--- src/rtl/token_ring_pkg.sv ---
// Shared constants, occupancy typedef and popcount helper for the token ring.
package token_ring_pkg;

   localparam int unsigned STAGES_DEF = 14;
   localparam int unsigned POP_MAX    = 64;

   typedef logic [STAGES_DEF-1:0] occ_t;

   localparam occ_t INIT_OCC_DEF = 14'b00000000000101;

   function automatic int unsigned popcount(input logic [POP_MAX-1:0] v);
      int unsigned n = 0;
      for (int unsigned i = 0; i < POP_MAX; i++) begin
         if (v[i]) n++;
      end
      return n;
   endfunction

endpackage

--- src/rtl/token_ring_if.sv ---
// Control/status bundle between board I/O, the token ring and the display logic.
interface token_ring_if
   import token_ring_pkg::*;
#(
   parameter int unsigned STAGES = STAGES_DEF,
   parameter int unsigned DIV_W  = 24,
   parameter int unsigned CNT_W  = $clog2(STAGES + 1)
) ();

   logic             run;
   logic             step;
   logic             inject;
   logic             remove;
   logic [DIV_W-1:0] div;
   logic [STAGES-1:0] occ;
   logic [CNT_W-1:0] tokens;
   logic             tick_o;
   logic             inject_busy;
   logic             remove_busy;
   logic             deadlock;
   logic             empty;

   modport master (
      output run, step, inject, remove, div,
      input  occ, tokens, tick_o, inject_busy, remove_busy, deadlock, empty
   );

   modport slave (
      input  run, step, inject, remove, div,
      output occ, tokens, tick_o, inject_busy, remove_busy, deadlock, empty
   );

endinterface

--- src/rtl/token_ring_tick_gen.sv ---
// Advance strobe: free-running divider or single-step edge detector, plus registered copy.
module tick_gen #(
   parameter int unsigned DIV_W = 24
) (
   input  logic             clk,
   input  logic             rst_n,
   input  logic             run,
   input  logic             step,
   input  logic [DIV_W-1:0] div,
   output logic             tick,
   output logic             tick_o
);

   logic [DIV_W-1:0] cnt;
   logic             stepPrev;

   always_comb begin
      tick = run ? (cnt == div) : (step & ~stepPrev);
   end

   // step is sampled during reset as well, so a level held across reset is never seen as an edge
   always_ff @(posedge clk) begin
      if (!rst_n) begin
         cnt      <= '0;
         stepPrev <= step;
         tick_o   <= 1'b0;
      end else begin
         stepPrev <= step;
         tick_o   <= tick;
         if (!run || tick) cnt <= '0;
         else              cnt <= cnt + DIV_W'(1);
      end
   end

endmodule

--- src/rtl/token_ring.sv ---
// Clocked token ring: bubble-rule advance, pending inject at stage 0, pending remove at the last stage.
module token_ring
   import token_ring_pkg::*;
#(
   parameter int unsigned       STAGES   = STAGES_DEF,
   parameter logic [STAGES-1:0] INIT_OCC = STAGES'(INIT_OCC_DEF),
   parameter int unsigned       DIV_W    = 24,
   parameter int unsigned       CNT_W    = $clog2(STAGES + 1)
) (
   input logic         clk,
   input logic         rst_n,
   token_ring_if.slave ring
);

   localparam logic [CNT_W-1:0] INIT_CNT = CNT_W'(popcount(64'(INIT_OCC)));

   logic              tick;
   logic [STAGES-1:0] occQ, occNext, mv, mvIn;
   logic [CNT_W-1:0]  tokensQ, tokensNext;
   logic              injBusy, remBusy;
   logic              removing, entering, accept;

   tick_gen #(.DIV_W(DIV_W)) uTickGen (
      .clk    (clk),
      .rst_n  (rst_n),
      .run    (ring.run),
      .step   (ring.step),
      .div    (ring.div),
      .tick   (tick),
      .tick_o (ring.tick_o)
   );

   // The leaving token is deleted instead of wrapping, so it neither fills stage 0 nor blocks an inject.
   always_comb begin
      mv = '0;
      for (int unsigned i = 0; i < STAGES; i++) begin
         mv[i] = occQ[i] & ~occQ[(i + 1) % STAGES];
      end
      removing = tick & remBusy & occQ[STAGES-1];
      entering = occQ[STAGES-1] & ~removing;
      accept   = tick & injBusy & ~occQ[0] & ~entering;
      mvIn     = mv;
      if (removing) mvIn[STAGES-1] = 1'b0;

      occNext = occQ;
      if (tick) begin
         for (int unsigned i = 0; i < STAGES; i++) begin
            occNext[i] = (occQ[i] & ~mv[i]) | mvIn[(i + STAGES - 1) % STAGES];
         end
         if (removing) occNext[STAGES-1] = 1'b0;
         if (accept)   occNext[0]        = 1'b1;
      end

      tokensNext = tokensQ;
      if (accept && !removing)      tokensNext = tokensQ + CNT_W'(1);
      else if (removing && !accept) tokensNext = tokensQ - CNT_W'(1);
   end

   always_ff @(posedge clk) begin
      if (!rst_n) begin
         occQ    <= INIT_OCC;
         tokensQ <= INIT_CNT;
         injBusy <= 1'b0;
         remBusy <= 1'b0;
      end else begin
         occQ    <= occNext;
         tokensQ <= tokensNext;
         injBusy <= injBusy ? ~accept   : ring.inject;
         remBusy <= remBusy ? ~removing : ring.remove;
      end
   end

   assign ring.occ         = occQ;
   assign ring.tokens      = tokensQ;
   assign ring.inject_busy = injBusy;
   assign ring.remove_busy = remBusy;
   assign ring.deadlock    = &occQ;
   assign ring.empty       = ~|occQ;

   tokenCountMatchesOcc: assert property (
      @(posedge clk) disable iff (!rst_n) tokensQ == CNT_W'(popcount(64'(occQ)))
   );

endmodule
--- src/flat_wrapper.sv ---
// flat-port wrapper written by rule: the top's interface ports become plain ports
module token_ring_flat import token_ring_pkg::*;
#(
   parameter int unsigned       STAGES   = STAGES_DEF,
   parameter logic [STAGES-1:0] INIT_OCC = STAGES'(INIT_OCC_DEF),
   parameter int unsigned       DIV_W    = 24,
   parameter int unsigned       CNT_W    = $clog2(STAGES + 1)
)
  (clk, rst_n, ring_run, ring_step, ring_inject, ring_remove, ring_div, ring_occ, ring_tokens, ring_tick_o, ring_inject_busy, ring_remove_busy, ring_deadlock, ring_empty);
  token_ring_if #(.STAGES(STAGES), .DIV_W(DIV_W), .CNT_W(CNT_W)) ring_i ();
  input logic clk;
  input logic rst_n;
  input wire logic [$bits(ring_i.run)-1:0] ring_run;
  input wire logic [$bits(ring_i.step)-1:0] ring_step;
  input wire logic [$bits(ring_i.inject)-1:0] ring_inject;
  input wire logic [$bits(ring_i.remove)-1:0] ring_remove;
  input wire logic [$bits(ring_i.div)-1:0] ring_div;
  output wire logic [$bits(ring_i.occ)-1:0] ring_occ;
  output wire logic [$bits(ring_i.tokens)-1:0] ring_tokens;
  output wire logic [$bits(ring_i.tick_o)-1:0] ring_tick_o;
  output wire logic [$bits(ring_i.inject_busy)-1:0] ring_inject_busy;
  output wire logic [$bits(ring_i.remove_busy)-1:0] ring_remove_busy;
  output wire logic [$bits(ring_i.deadlock)-1:0] ring_deadlock;
  output wire logic [$bits(ring_i.empty)-1:0] ring_empty;
  assign ring_i.run = ring_run;
  assign ring_i.step = ring_step;
  assign ring_i.inject = ring_inject;
  assign ring_i.remove = ring_remove;
  assign ring_i.div = ring_div;
  assign ring_occ = ring_i.occ;
  assign ring_tokens = ring_i.tokens;
  assign ring_tick_o = ring_i.tick_o;
  assign ring_inject_busy = ring_i.inject_busy;
  assign ring_remove_busy = ring_i.remove_busy;
  assign ring_deadlock = ring_i.deadlock;
  assign ring_empty = ring_i.empty;
  token_ring #(.STAGES(STAGES), .INIT_OCC(INIT_OCC), .DIV_W(DIV_W), .CNT_W(CNT_W)) u_core (.clk(clk), .rst_n(rst_n), .ring(ring_i));
endmodule
--- config.mk ---
export PLATFORM = asap7
export DESIGN_NAME = token_ring_flat
export DESIGN_NICKNAME = d
export VERILOG_FILES = /design/src/rtl/token_ring_pkg.sv /design/src/rtl/token_ring_if.sv /design/src/rtl/token_ring_tick_gen.sv /design/src/rtl/token_ring.sv /design/src/flat_wrapper.sv
export SDC_FILE = /design/constraint.sdc
export NUM_CORES = 1
export LEC_CHECK = 0
export BUFFER_PORTS_ARGS = -buffer_cell BUFx4_ASAP7_75t_R
export CORE_ASPECT_RATIO = 1.5
export CORE_MARGIN = 0.5
export CORE_UTILIZATION = 35
export CORNER = WC
export CTS_BUF_LIST = BUFx4_ASAP7_75t_R
export DETAILED_ROUTE_END_ITERATION = 16
export GPL_TIMING_DRIVEN = 0
export MAX_ROUTING_LAYER = M5
export PLACE_DENSITY = 0.61
export SYNTH_ARGS = -nofsm -noshare
export SYNTH_HDL_FRONTEND = slang
export SYNTH_SLANG_ARGS = --single-unit
--- constraint.sdc ---
# times in ps, capacitances in fF
create_clock -name clk -period 596 [get_ports clk]
set_clock_uncertainty 5 [all_clocks]
set_input_delay 59.6 -clock clk [delete_from_list [all_inputs] [get_ports clk]]
set_output_delay 59.6 -clock clk [all_outputs]
set_load 2 [all_outputs]
==> results of run 1 <==
synth_stat cells (all sizes together):
master  number
FA           1
OR5          4
OAI22        1
OR2          8
AND3        29
OR4          7
AOI221       1
DFFHQN      46
XOR2        26
OA211        1
XNOR2        2
OA21        31
NAND2       10
AOI211       1
AND4        11
NOR3         1
AND2        13
AND5         2
AO21         3
AOI21        4
OA22         1
OR3         10
INV         25
AOI22        1
OAI21       11
BUF         10
NOR2         3
flip-flops by register name, indices dropped and copies added, names as in the netlist:
name	cells
u_core.ring.inject_busy	1
u_core.uTickGen.tick_o	1
u_core.ring.occ	14
u_core.ring.tokens	4
u_core.ring.remove_busy	1
u_core.uTickGen.cnt	24
u_core.uTickGen.stepPrev	1
critical path, delay by kind of cell, from the launching register on:
kind / cells / cell delay (ps)
AND/OR/NAND/NOR: 6 / 375
flip-flops: 1 / 105
XOR/XNOR: 1 / 51
buffers and inverters: 1 / 32
through the flow:
step | utilization | cells
finish | 0.465 | 434
global route | 0.465 | 434
CTS | 0.461 | 428
detailed placement | 0.441 | 405
global placement | 0.441 | 405
floorplan | - | 263
power groups by stage:
stage          clock network (W)   logic (W)  registers (W)
2_1_floorplan                  0  0.00000959      0.0000763
3_3_place_gp                   0   0.0000164      0.0000765
3_5_place_dp                   0   0.0000164      0.0000765
4_1_cts                0.0000385   0.0000167      0.0000734
5_1_grt                0.0000405   0.0000173      0.0000734
6_report               0.0000377   0.0000165      0.0000734
layout make-up:
type,instances,area (sq um)
Buffer,8,0.612
Clock buffer,6,0.612
Clock inverter,1,0.0875
Fill cell,538,52.6
Inverter,25,1.09
Multi-Input combinational cell,182,20.2
Sequential cell,46,13.4
Tap cell,90,2.62
Timing Repair Buffer,76,7.09
cells by family after synthesis:
| kind of cell | count (synthesis) | share of synthesized area |
|---|---|---|
| simple gates | 98 | 0.260 |
| compound gates | 55 | 0.174 |
| flops | 46 | 0.381 |
| buf+inv | 35 | 0.0518 |
| xor+xnor | 28 | 0.128 |
| fa+ha+maj | 1 | 0.00580 |
repair_timing:
| item | in CTS | in global routing |
|---|---|---|
| hold buffers | 1 | 0 |
| hold endpoints to repair | 1 | 0 |
| gates resized for setup | 3 | 0 |
| pin swaps | 12 | 7 |
| setup buffers | 16 | 7 |
| setup endpoints to repair | 5 | 5 |
worst max-delay path by stage:
| stage | startpoint | end | slack [ps] | depth (start not counted) |
|---|---|---|---|---|
| global route | u_core.uTickGen.cnt[0] | u_core.uTickGen.cnt[23] | -6 | 8 |
| CTS | u_core.uTickGen.cnt[1] | u_core.uTickGen.cnt[23] | -1 | 8 |
| global placement | u_core.uTickGen.cnt[0] | u_core.uTickGen.cnt[23] | -72 | 8 |
| finish | u_core.uTickGen.cnt[0] | u_core.uTickGen.cnt[23] | 9 | 8 |
| floorplan | u_core.uTickGen.cnt[0] | u_core.uTickGen.cnt[23] | -48 | 8 |
| detailed placement | u_core.uTickGen.cnt[0] | u_core.uTickGen.cnt[23] | -74 | 8 |
layer usage:
metal  vias to the layer above  GRT usage  part of all wire
M1                        1068          -                 -
M2                        1365      0.139              0.36
M3                          91      0.168              0.57
M4                          23     0.0208             0.044
M5                           0     0.0205             0.022
M6                           0          -                 0
M7                           -          -                 0
==> impl_metrics.tcl, run 1 <==
set metrics [dict create \
    status "completed" \
    ys_types 28 \
    power.total_w 0.000128 \
    p_int_w 0.0000970 \
    grt_pass1_wl_mm 1.14 \
    regToRegSetupSlack_ps 9 \
    p_seq_frac 0.575 \
    min_period_ps 587 \
    grt_pass1_vias 2606 \
    grt_max_degree 14 \
    power.leakage_nw 646 \
    cpMostUsedCell "OR5x1" \
    yosys.area.top_type "DFFHQNx1" \
    tightest_slew_ps 98.0 \
    yosys.area.top_type_share 0.381 \
    finalMaxSlewViolations 0 \
    die_y_microns 13.3 \
    netlist_instances 263 \
    layout.nets 375 \
    switching_power_w 0.0000299 \
    synth_seq_cells 46 \
    fin_hold_ws_ps 10.0 \
    drive_gt1_frac 0.509 \
    synth.area.top_cells "DFFHQNx1, XOR2x2, OA21x2, AND3x1, OAI21x1" \
    switching_share 0.234 \
    wl_m2_microns 248 \
    port_buffers 52 \
    combPwrFrac 0.129 \
    ys_seq_area_frac 0.381 \
    core.rowCount 45 \
    hold_viol 0 \
    power_density_nw_per_um2 2790 \
    holdPathStages 2 \
    timing.slew.headroom 0.694 \
    drt-initial-drc-count 23 \
    design_area_sq_um 45.8 \
    clkSlewWorstSetupHoldPaths_ps 40 \
    clock_sinks 46 \
    drtPass1Iterations 2 \
    clk_latency_ps 83 \
    ys_warn_count 1 \
    worstSetupEndpointType "register" \
    crit_chain "OR4x1 > OR5x1 > BUFx3 > OR5x1 > OR5x1 > OR3x1 > XOR2x2 > AND2x4" \
    maxCapViolCount 0 \
    wl_microns 685 \
    rsz0062_at_grt "yes" \
    r2r_end "u_core.uTickGen.cnt[23]" \
    cts_tree "built" \
    setup_viol 0 \
    overflow 0 \
    holdPathEnd "u_core.uTickGen.stepPrev" \
    timing.setup.tns_ps 0 \
    start_kind "register" \
    worst_slack_ps 9.05 \
    syn_area_sq_um 35.2 \
    htreeDepth 2 \
    dpl-instance-area_sq_um 43.4 \
    cts_inserted_buffers 5 \
    cp.arrival_ps 648 \
    routed-wl-m4_microns 30 \
    worst-setup-path-type "reg2reg" \
    routed_via_density 5.87 \
    layout_common_cells "BUFx4, DFFHQNx1, OA21x2" \
    postRouteAntennaNets 0 \
    cpPeakStageDelay_ps 105 \
    root_buffer "BUFx4" \
    ir_drop_mv 0.989 \
    post-place-ws_ps -74.4 \
    place.gp.congestion 0.533 \
    max_freq_mhz 1700 \
    wl_per_cell_microns 1.58 \
    reg2reg_from "u_core.uTickGen.cnt[0]" \
    synth.net_count 294 \
    start_util 0.357 \
    syn2layout_area_growth_pct 30.1 \
    p_clk_frac 0.295 \
    wl_m3_microns 391 \
    dp_hpwl_microns 536 \
    layout.cells.most_common "BUFx4" \
    slowest_stage "DFFHQNx1" \
    worstHoldPathType "in2reg" \
    post-route-period-util 0.985 \
    num_io_pins 53 \
    grtUsageTotal 0.0943 \
    syn_avg_cell_area_sq_um 0.134 \
    cts_buffer_depth 2 \
    diodes 0 \
    drc 0 \
    die_area_sq_um 122 \
    reg2reg_depth 8 \
    fp.coreArea_sq_um 98.4 \
    vias 2547 \
    critPathMaxFanout 4 \
    chipWidth_microns 9.19 \
    cp.required_ps 657 \
    hold_path_startpoint "ring_step" \
]
No activity file was read; power rests on OpenSTA's default activity.
==> run 2, diff against run 1 <==
- CORE_UTILIZATION: 35 -> 30
- PLACE_DENSITY: 0.61 -> 0.55
==> impl_metrics.tcl, run 2 (same netlist as run 1, synthesis figures left out) <==
set metrics [dict create \
    clk_latency_ps 84 \
    worst_slack_ps 10.1 \
    grtUsageTotal 0.0842 \
    tightest_slew_ps 90.3 \
    die_area_sq_um 140 \
    layout.cells.non_filler 449 \
    min_period_ps 586 \
    wl_m2_microns 274 \
    port_buffers 52 \
    crit_chain "OR4x1 > OR5x1 > BUFx3 > OR5x1 > OR5x1 > OR3x1 > XOR2x2 > AND2x4" \
    reg2reg_from "u_core.uTickGen.cnt[1]" \
    fp.coreArea_sq_um 114 \
    largest_reg_flops 24 \
    grt_pass1_wl_mm 1.18 \
    layout.cells.most_common "BUFx4" \
    worst-setup-path-type "reg2reg" \
    cpMostUsedCell "OR5x1" \
    start_kind "register" \
    chipWidth_microns 9.84 \
    postRouteAntennaNets 0 \
    worstHoldPathType "in2reg" \
    layout.nets 383 \
    cts_inserted_buffers 5 \
    status "completed" \
    hold_viol 0 \
    clkSlewWorstSetupHoldPaths_ps 41 \
    crit_start "u_core.uTickGen.cnt[1]" \
    num_io_pins 53 \
    slowest_stage "DFFHQNx1" \
    drive_gt1_frac 0.518 \
    dp_cells 411 \
    post-place-ws_ps -74.7 \
    r2r_end "u_core.uTickGen.cnt[23]" \
    power.leakage_nw 663 \
    maxCapViolCount 0 \
    ir_drop_mv 0.924 \
    grt_pass1_vias 2611 \
    die_y_microns 14.3 \
    drt-initial-drc-count 9 \
    rsz0062_at_grt "yes" \
    place.gp.congestion 0.514 \
    fin_hold_ws_ps 7.68 \
    cp.arrival_ps 646 \
    syn2layout_area_growth_pct 32.5 \
    setup_viol 0 \
    max_freq_mhz 1710 \
    cpPeakStageDelay_ps 99 \
    power.total_w 0.000130 \
    wl_per_cell_microns 1.59 \
    drc 0 \
    core.rowCount 48 \
    root_buffer "BUFx4" \
    drtPass1Iterations 2 \
    start_util 0.308 \
    vias 2571 \
    finalMaxSlewViolations 0 \
    diodes 0 \
    power_density_nw_per_um2 2790 \
    reg2reg_depth 8 \
    dp_hpwl_microns 552 \
    cts_buffer_depth 2 \
    cts_tree "built" \
    wl_microns 716 \
    routed_via_density 5.73 \
    worstSetupEndpointType "register" \
    post-route-period-util 0.983 \
    cp.required_ps 656 \
    wl_m3_microns 393 \
    clock_sinks 46 \
    critPathMaxFanout 4 \
    regToRegSetupSlack_ps 10 \
    htreeDepth 2 \
    overflow 0 \
    layout_common_cells "BUFx4, DFFHQNx1, BUFx2" \
    largest-register "u_core.uTickGen.cnt" \
    grt_max_degree 14 \
    endpoint "u_core.uTickGen.cnt[23]" \
    routed-wl-m4_microns 29 \
    timing.slew.headroom 0.718 \
]
-- run 2: changes by cell type in the layout (fill, tap and decap cells not counted) --
cell    delta
BUFx6f     +1
INVx4      -1
NOR2x2     -1
BUFx2      +8
NOR2x1     +1
BUFx3      -1
INVx3      +1
BUFx4      +1
-- run 2: cell type report --
type,count,area (sq um)
multi-input cells,182,20.2
flip-flops and latches,46,13.4
fillers,622,67.5
clock buffers,7,0.714
clock inverters,1,0.0729
inverters,25,1.09
repair buffers,83,7.58
well taps,96,2.80
plain buffers,9,0.758
-- run 2: worst max-delay path, delay by kind of cell, from the launching register on --
family / cells / cell delay (ps)
flops: 1 / 99
buf+inv: 1 / 35
xor+xnor: 1 / 52
simple gates: 6 / 375
-- run 2: worst min path at each step --
stage | from | to | cells after the start
6_report | ring_step | u_core.uTickGen.stepPrev | 2
5_1_grt | ring_step | u_core.uTickGen.stepPrev | 2
4_1_cts | ring_step | u_core.uTickGen.stepPrev | 2
3_5_place_dp | ring_step | u_core.uTickGen.stepPrev | 1
3_3_place_gp | ring_step | u_core.uTickGen.stepPrev | 1
2_1_floorplan | ring_step | u_core.uTickGen.stepPrev | 0
-- run 2: report_power, final --
part           internal (W)  leakage (nW)  switching [W]
Combinational    0.00000987           530     0.00000640
Sequential        0.0000723           120    0.000000843
Clock             0.0000171          12.6      0.0000230
Total             0.0000993           663      0.0000302
-- run 2: what timing repair did --
action                                  4_1_cts  5_1_grt
endpoints found under the setup margin        6        2
pin swaps                                    10       10
setup buffers                                20       10
hold buffers                                  1        0
endpoints found under the hold margin         1        0
gates resized for setup                       2        0
-- run 2: layer usage --
metal,track usage,part of all wire,vias to the layer above
M1,-,-,1085
M2,0.129,0.38,1376
M3,0.146,0.55,89
M4,0.0178,0.041,21
M5,0.0185,0.025,0
M6,-,0,0
M7,-,0,-
-- run 2: through the flow --
step	cell area, sq um	utilization	setup TNS, ps
final	46.6	0.409	0
after global placement	43.6	0.382	-229
after detailed placement	43.6	0.382	-240
after global routing	46.6	0.409	-6.70
after floorplan	35.5	-	-96.3
after CTS	45.9	0.402	-12.3
==> run 3, diff against run 2 <==
--- a/config.mk
+++ b/config.mk
@@ -7,7 +7,8 @@
 export LEC_CHECK = 0
 export BUFFER_PORTS_ARGS = -buffer_cell BUFx4_ASAP7_75t_R
+export CAP_MARGIN = 0
 export CORE_ASPECT_RATIO = 1.5
 export CORE_MARGIN = 0.5
-export CORE_UTILIZATION = 30
+export CORE_UTILIZATION = 45
 export CORNER = WC
 export CTS_BUF_LIST = BUFx4_ASAP7_75t_R
@@ -15,5 +16,5 @@
 export GPL_TIMING_DRIVEN = 0
 export MAX_ROUTING_LAYER = M5
-export PLACE_DENSITY = 0.55
+export PLACE_DENSITY = 0.74
 export SYNTH_ARGS = -nofsm -noshare
 export SYNTH_HDL_FRONTEND = slang
--- a/constraint.sdc
+++ b/constraint.sdc
@@ -4,3 +4,3 @@
 set_input_delay 59.6 -clock clk [delete_from_list [all_inputs] [get_ports clk]]
 set_output_delay 59.6 -clock clk [all_outputs]
-set_load 2 [all_outputs]
+set_load 1 [all_outputs]
==> impl_metrics.tcl, run 3 (same netlist as run 1, synthesis figures left out) <==
set metrics [dict create \
    reg2reg_depth 13 \
    cts_inserted_buffers 5 \
    slowest_stage "DFFHQNx1" \
    cp.required_ps 657 \
    wl_microns 658 \
    r2r_end "u_core.ring.tokens[2]" \
    num_io_pins 53 \
    die_y_microns 11.8 \
    grt_pass1_vias 2613 \
    switching_share 0.243 \
    grt_max_degree 15 \
    place.gp.congestion 0.570 \
    layout_common_cells "BUFx4, DFFHQNx1, BUFx2, OA21x2, AND3x1" \
    routed_via_density 6.06 \
    diodes 0 \
    p_seq_frac 0.577 \
    multi_input_area_sq_um 20.2 \
    overflow 0 \
    p_clk_frac 0.294 \
    wl_per_cell_microns 1.54 \
    cts_tree "built" \
    setup_viol 0 \
    start_util 0.469 \
    drc 0 \
    layout.cells.non_filler 426 \
    chipWidth_microns 8.22 \
    cpPeakStageDelay_ps 81 \
    vias 2583 \
    worst_slack_ps 8.23 \
    rsz0062_at_grt "yes" \
    fin_hold_ws_ps 8.57 \
    clk_latency_ps 84 \
    largest_reg_flops 24 \
    layout.cells.most_common "BUFx4" \
    holdPathEnd "u_core.uTickGen.stepPrev" \
    power.leakage_nw 654 \
    grt_pass1_wl_mm 1.11 \
    postRouteAntennaNets 0 \
    core.rowCount 39 \
    drt-initial-drc-count 14 \
    grtUsageTotal 0.117 \
    maxCapViolCount 0 \
    regToRegSetupSlack_ps 8 \
    dp_cells 393 \
    min_period_ps 588 \
    max_freq_mhz 1700 \
    finalMaxSlewViolations 0 \
    cp.arrival_ps 649 \
    ir_drop_mv 1.00 \
    power_density_nw_per_um2 2780 \
    root_buffer "BUFx4" \
    start_kind "register" \
    reg2reg_from "u_core.uTickGen.cnt[11]" \
    drive_gt1_frac 0.514 \
    holdPathStages 2 \
    timing.slew.headroom 0.685 \
    status "completed" \
    worstHoldPathType "in2reg" \
    post-route-period-util 0.986 \
    drtPass1Iterations 2 \
    hold_viol 0 \
    layout.nets 378 \
    tightest_slew_ps 101 \
    p_int_w 0.0000954 \
    cts_buffer_depth 2 \
    fp.coreArea_sq_um 75.1 \
    seqCellArea_sq_um 13.4 \
    finish.utilization 0.609 \
    dp_hpwl_microns 495 \
    critPathBufInv 3 \
    worst-setup-path-type "reg2reg" \
    crit_chain "BUFx3 > XOR2x2 > AND4x1 > AND4x1 > AND5x2 > OR2x2 > BUFx6f > AND2x4 > FAx1 > AO21x1 > BUFx3 > AOI211x1 > OR2x2" \
    syn2layout_area_growth_pct 29.9 \
    largest-register "u_core.uTickGen.cnt" \
    fillers 406 \
    hold_path_startpoint "ring_step" \
    clock_sinks 46 \
    post-place-ws_ps -74.2 \
    critPathMaxFanout 4 \
    htreeDepth 2 \
    timing.setup.tns_ps 0 \
    clkSlewWorstSetupHoldPaths_ps 41 \
    switching_power_w 0.0000309 \
    port_buffers 52 \
    combPwrFrac 0.129 \
    die_area_sq_um 97.2 \
    worstSetupEndpointType "register" \
    crit_family "simple AND/OR/NAND/NOR gates" \
]
## run 3: layer usage
layer | GRT usage | routed length [microns] | up-vias
M3 | 0.203 | 357 | 102
M2 | 0.178 | 246 | 1377
M7 | - | 0 | -
M1 | - | - | 1075
M6 | - | 0 | 0
M4 | 0.0240 | 31 | 29
M5 | 0.0300 | 22 | 0
## run 3: power by group through the flow
stage / Sequential, W / Combinational [W] / Clock, W
final: 0.0000733 / 0.0000164 / 0.0000373
after global routing: 0.0000733 / 0.0000171 / 0.0000395
after CTS: 0.0000733 / 0.0000164 / 0.0000376
after detailed placement: 0.0000765 / 0.0000160 / 0
after global placement: 0.0000765 / 0.0000160 / 0
after floorplan: 0.0000763 / 0.00000933 / 0
## run 3: through the flow
stage	power, W	instance area, sq um
finish	0.000127	45.7
global route	0.000130	45.7
CTS	0.000127	45.3
detailed placement	0.0000925	43.1
global placement	0.0000925	43.1
floorplan	0.0000856	35.5
## run 3: worst reg2reg max path, delay by kind of cell, from the launching register on
family / cells / stage delay, ps
and+or+nand+nor: 6 / 251
DFF: 1 / 81
buffers and inverters: 3 / 88
AOI/OAI and AO/OA: 2 / 66
xor gates and xnor gates: 1 / 48
adders and majority gates: 1 / 32
## run 3: worst max-delay path by stage
stage | startpoint | to | slack (ps) | cells after the start
5_1_grt | u_core.uTickGen.cnt[4] | u_core.ring.tokens[2] | -12 | 12
6_report | u_core.uTickGen.cnt[11] | u_core.ring.tokens[2] | 8 | 13
2_1_floorplan | u_core.uTickGen.cnt[0] | u_core.uTickGen.cnt[23] | -48 | 8
4_1_cts | u_core.uTickGen.cnt[5] | u_core.ring.tokens[2] | 4 | 12
3_3_place_gp | u_core.uTickGen.cnt[0] | u_core.uTickGen.cnt[23] | -72 | 8
3_5_place_dp | u_core.uTickGen.cnt[0] | u_core.uTickGen.cnt[23] | -74 | 8
## run 3: timing repair
| action | 4_1_cts | 5_1_grt |
|---|---|---|
| setup endpoints to repair | 5 | 4 |
| pin swaps | 11 | 8 |
| resized for setup | 2 | 1 |
| setup buffers | 20 | 6 |
| hold buffers | 1 | 0 |
| endpoints found under the hold margin | 1 | 0 |
## run 3: area by class of cell
class,instances,area share
sequential,46,0.293
tap,78,0.0498
buffer,8,0.0147
inverter,25,0.0239
multi-input combinational,182,0.443
timing repair buffer,79,0.160
clock inverter,3,0.00447
clock buffer,5,0.0112
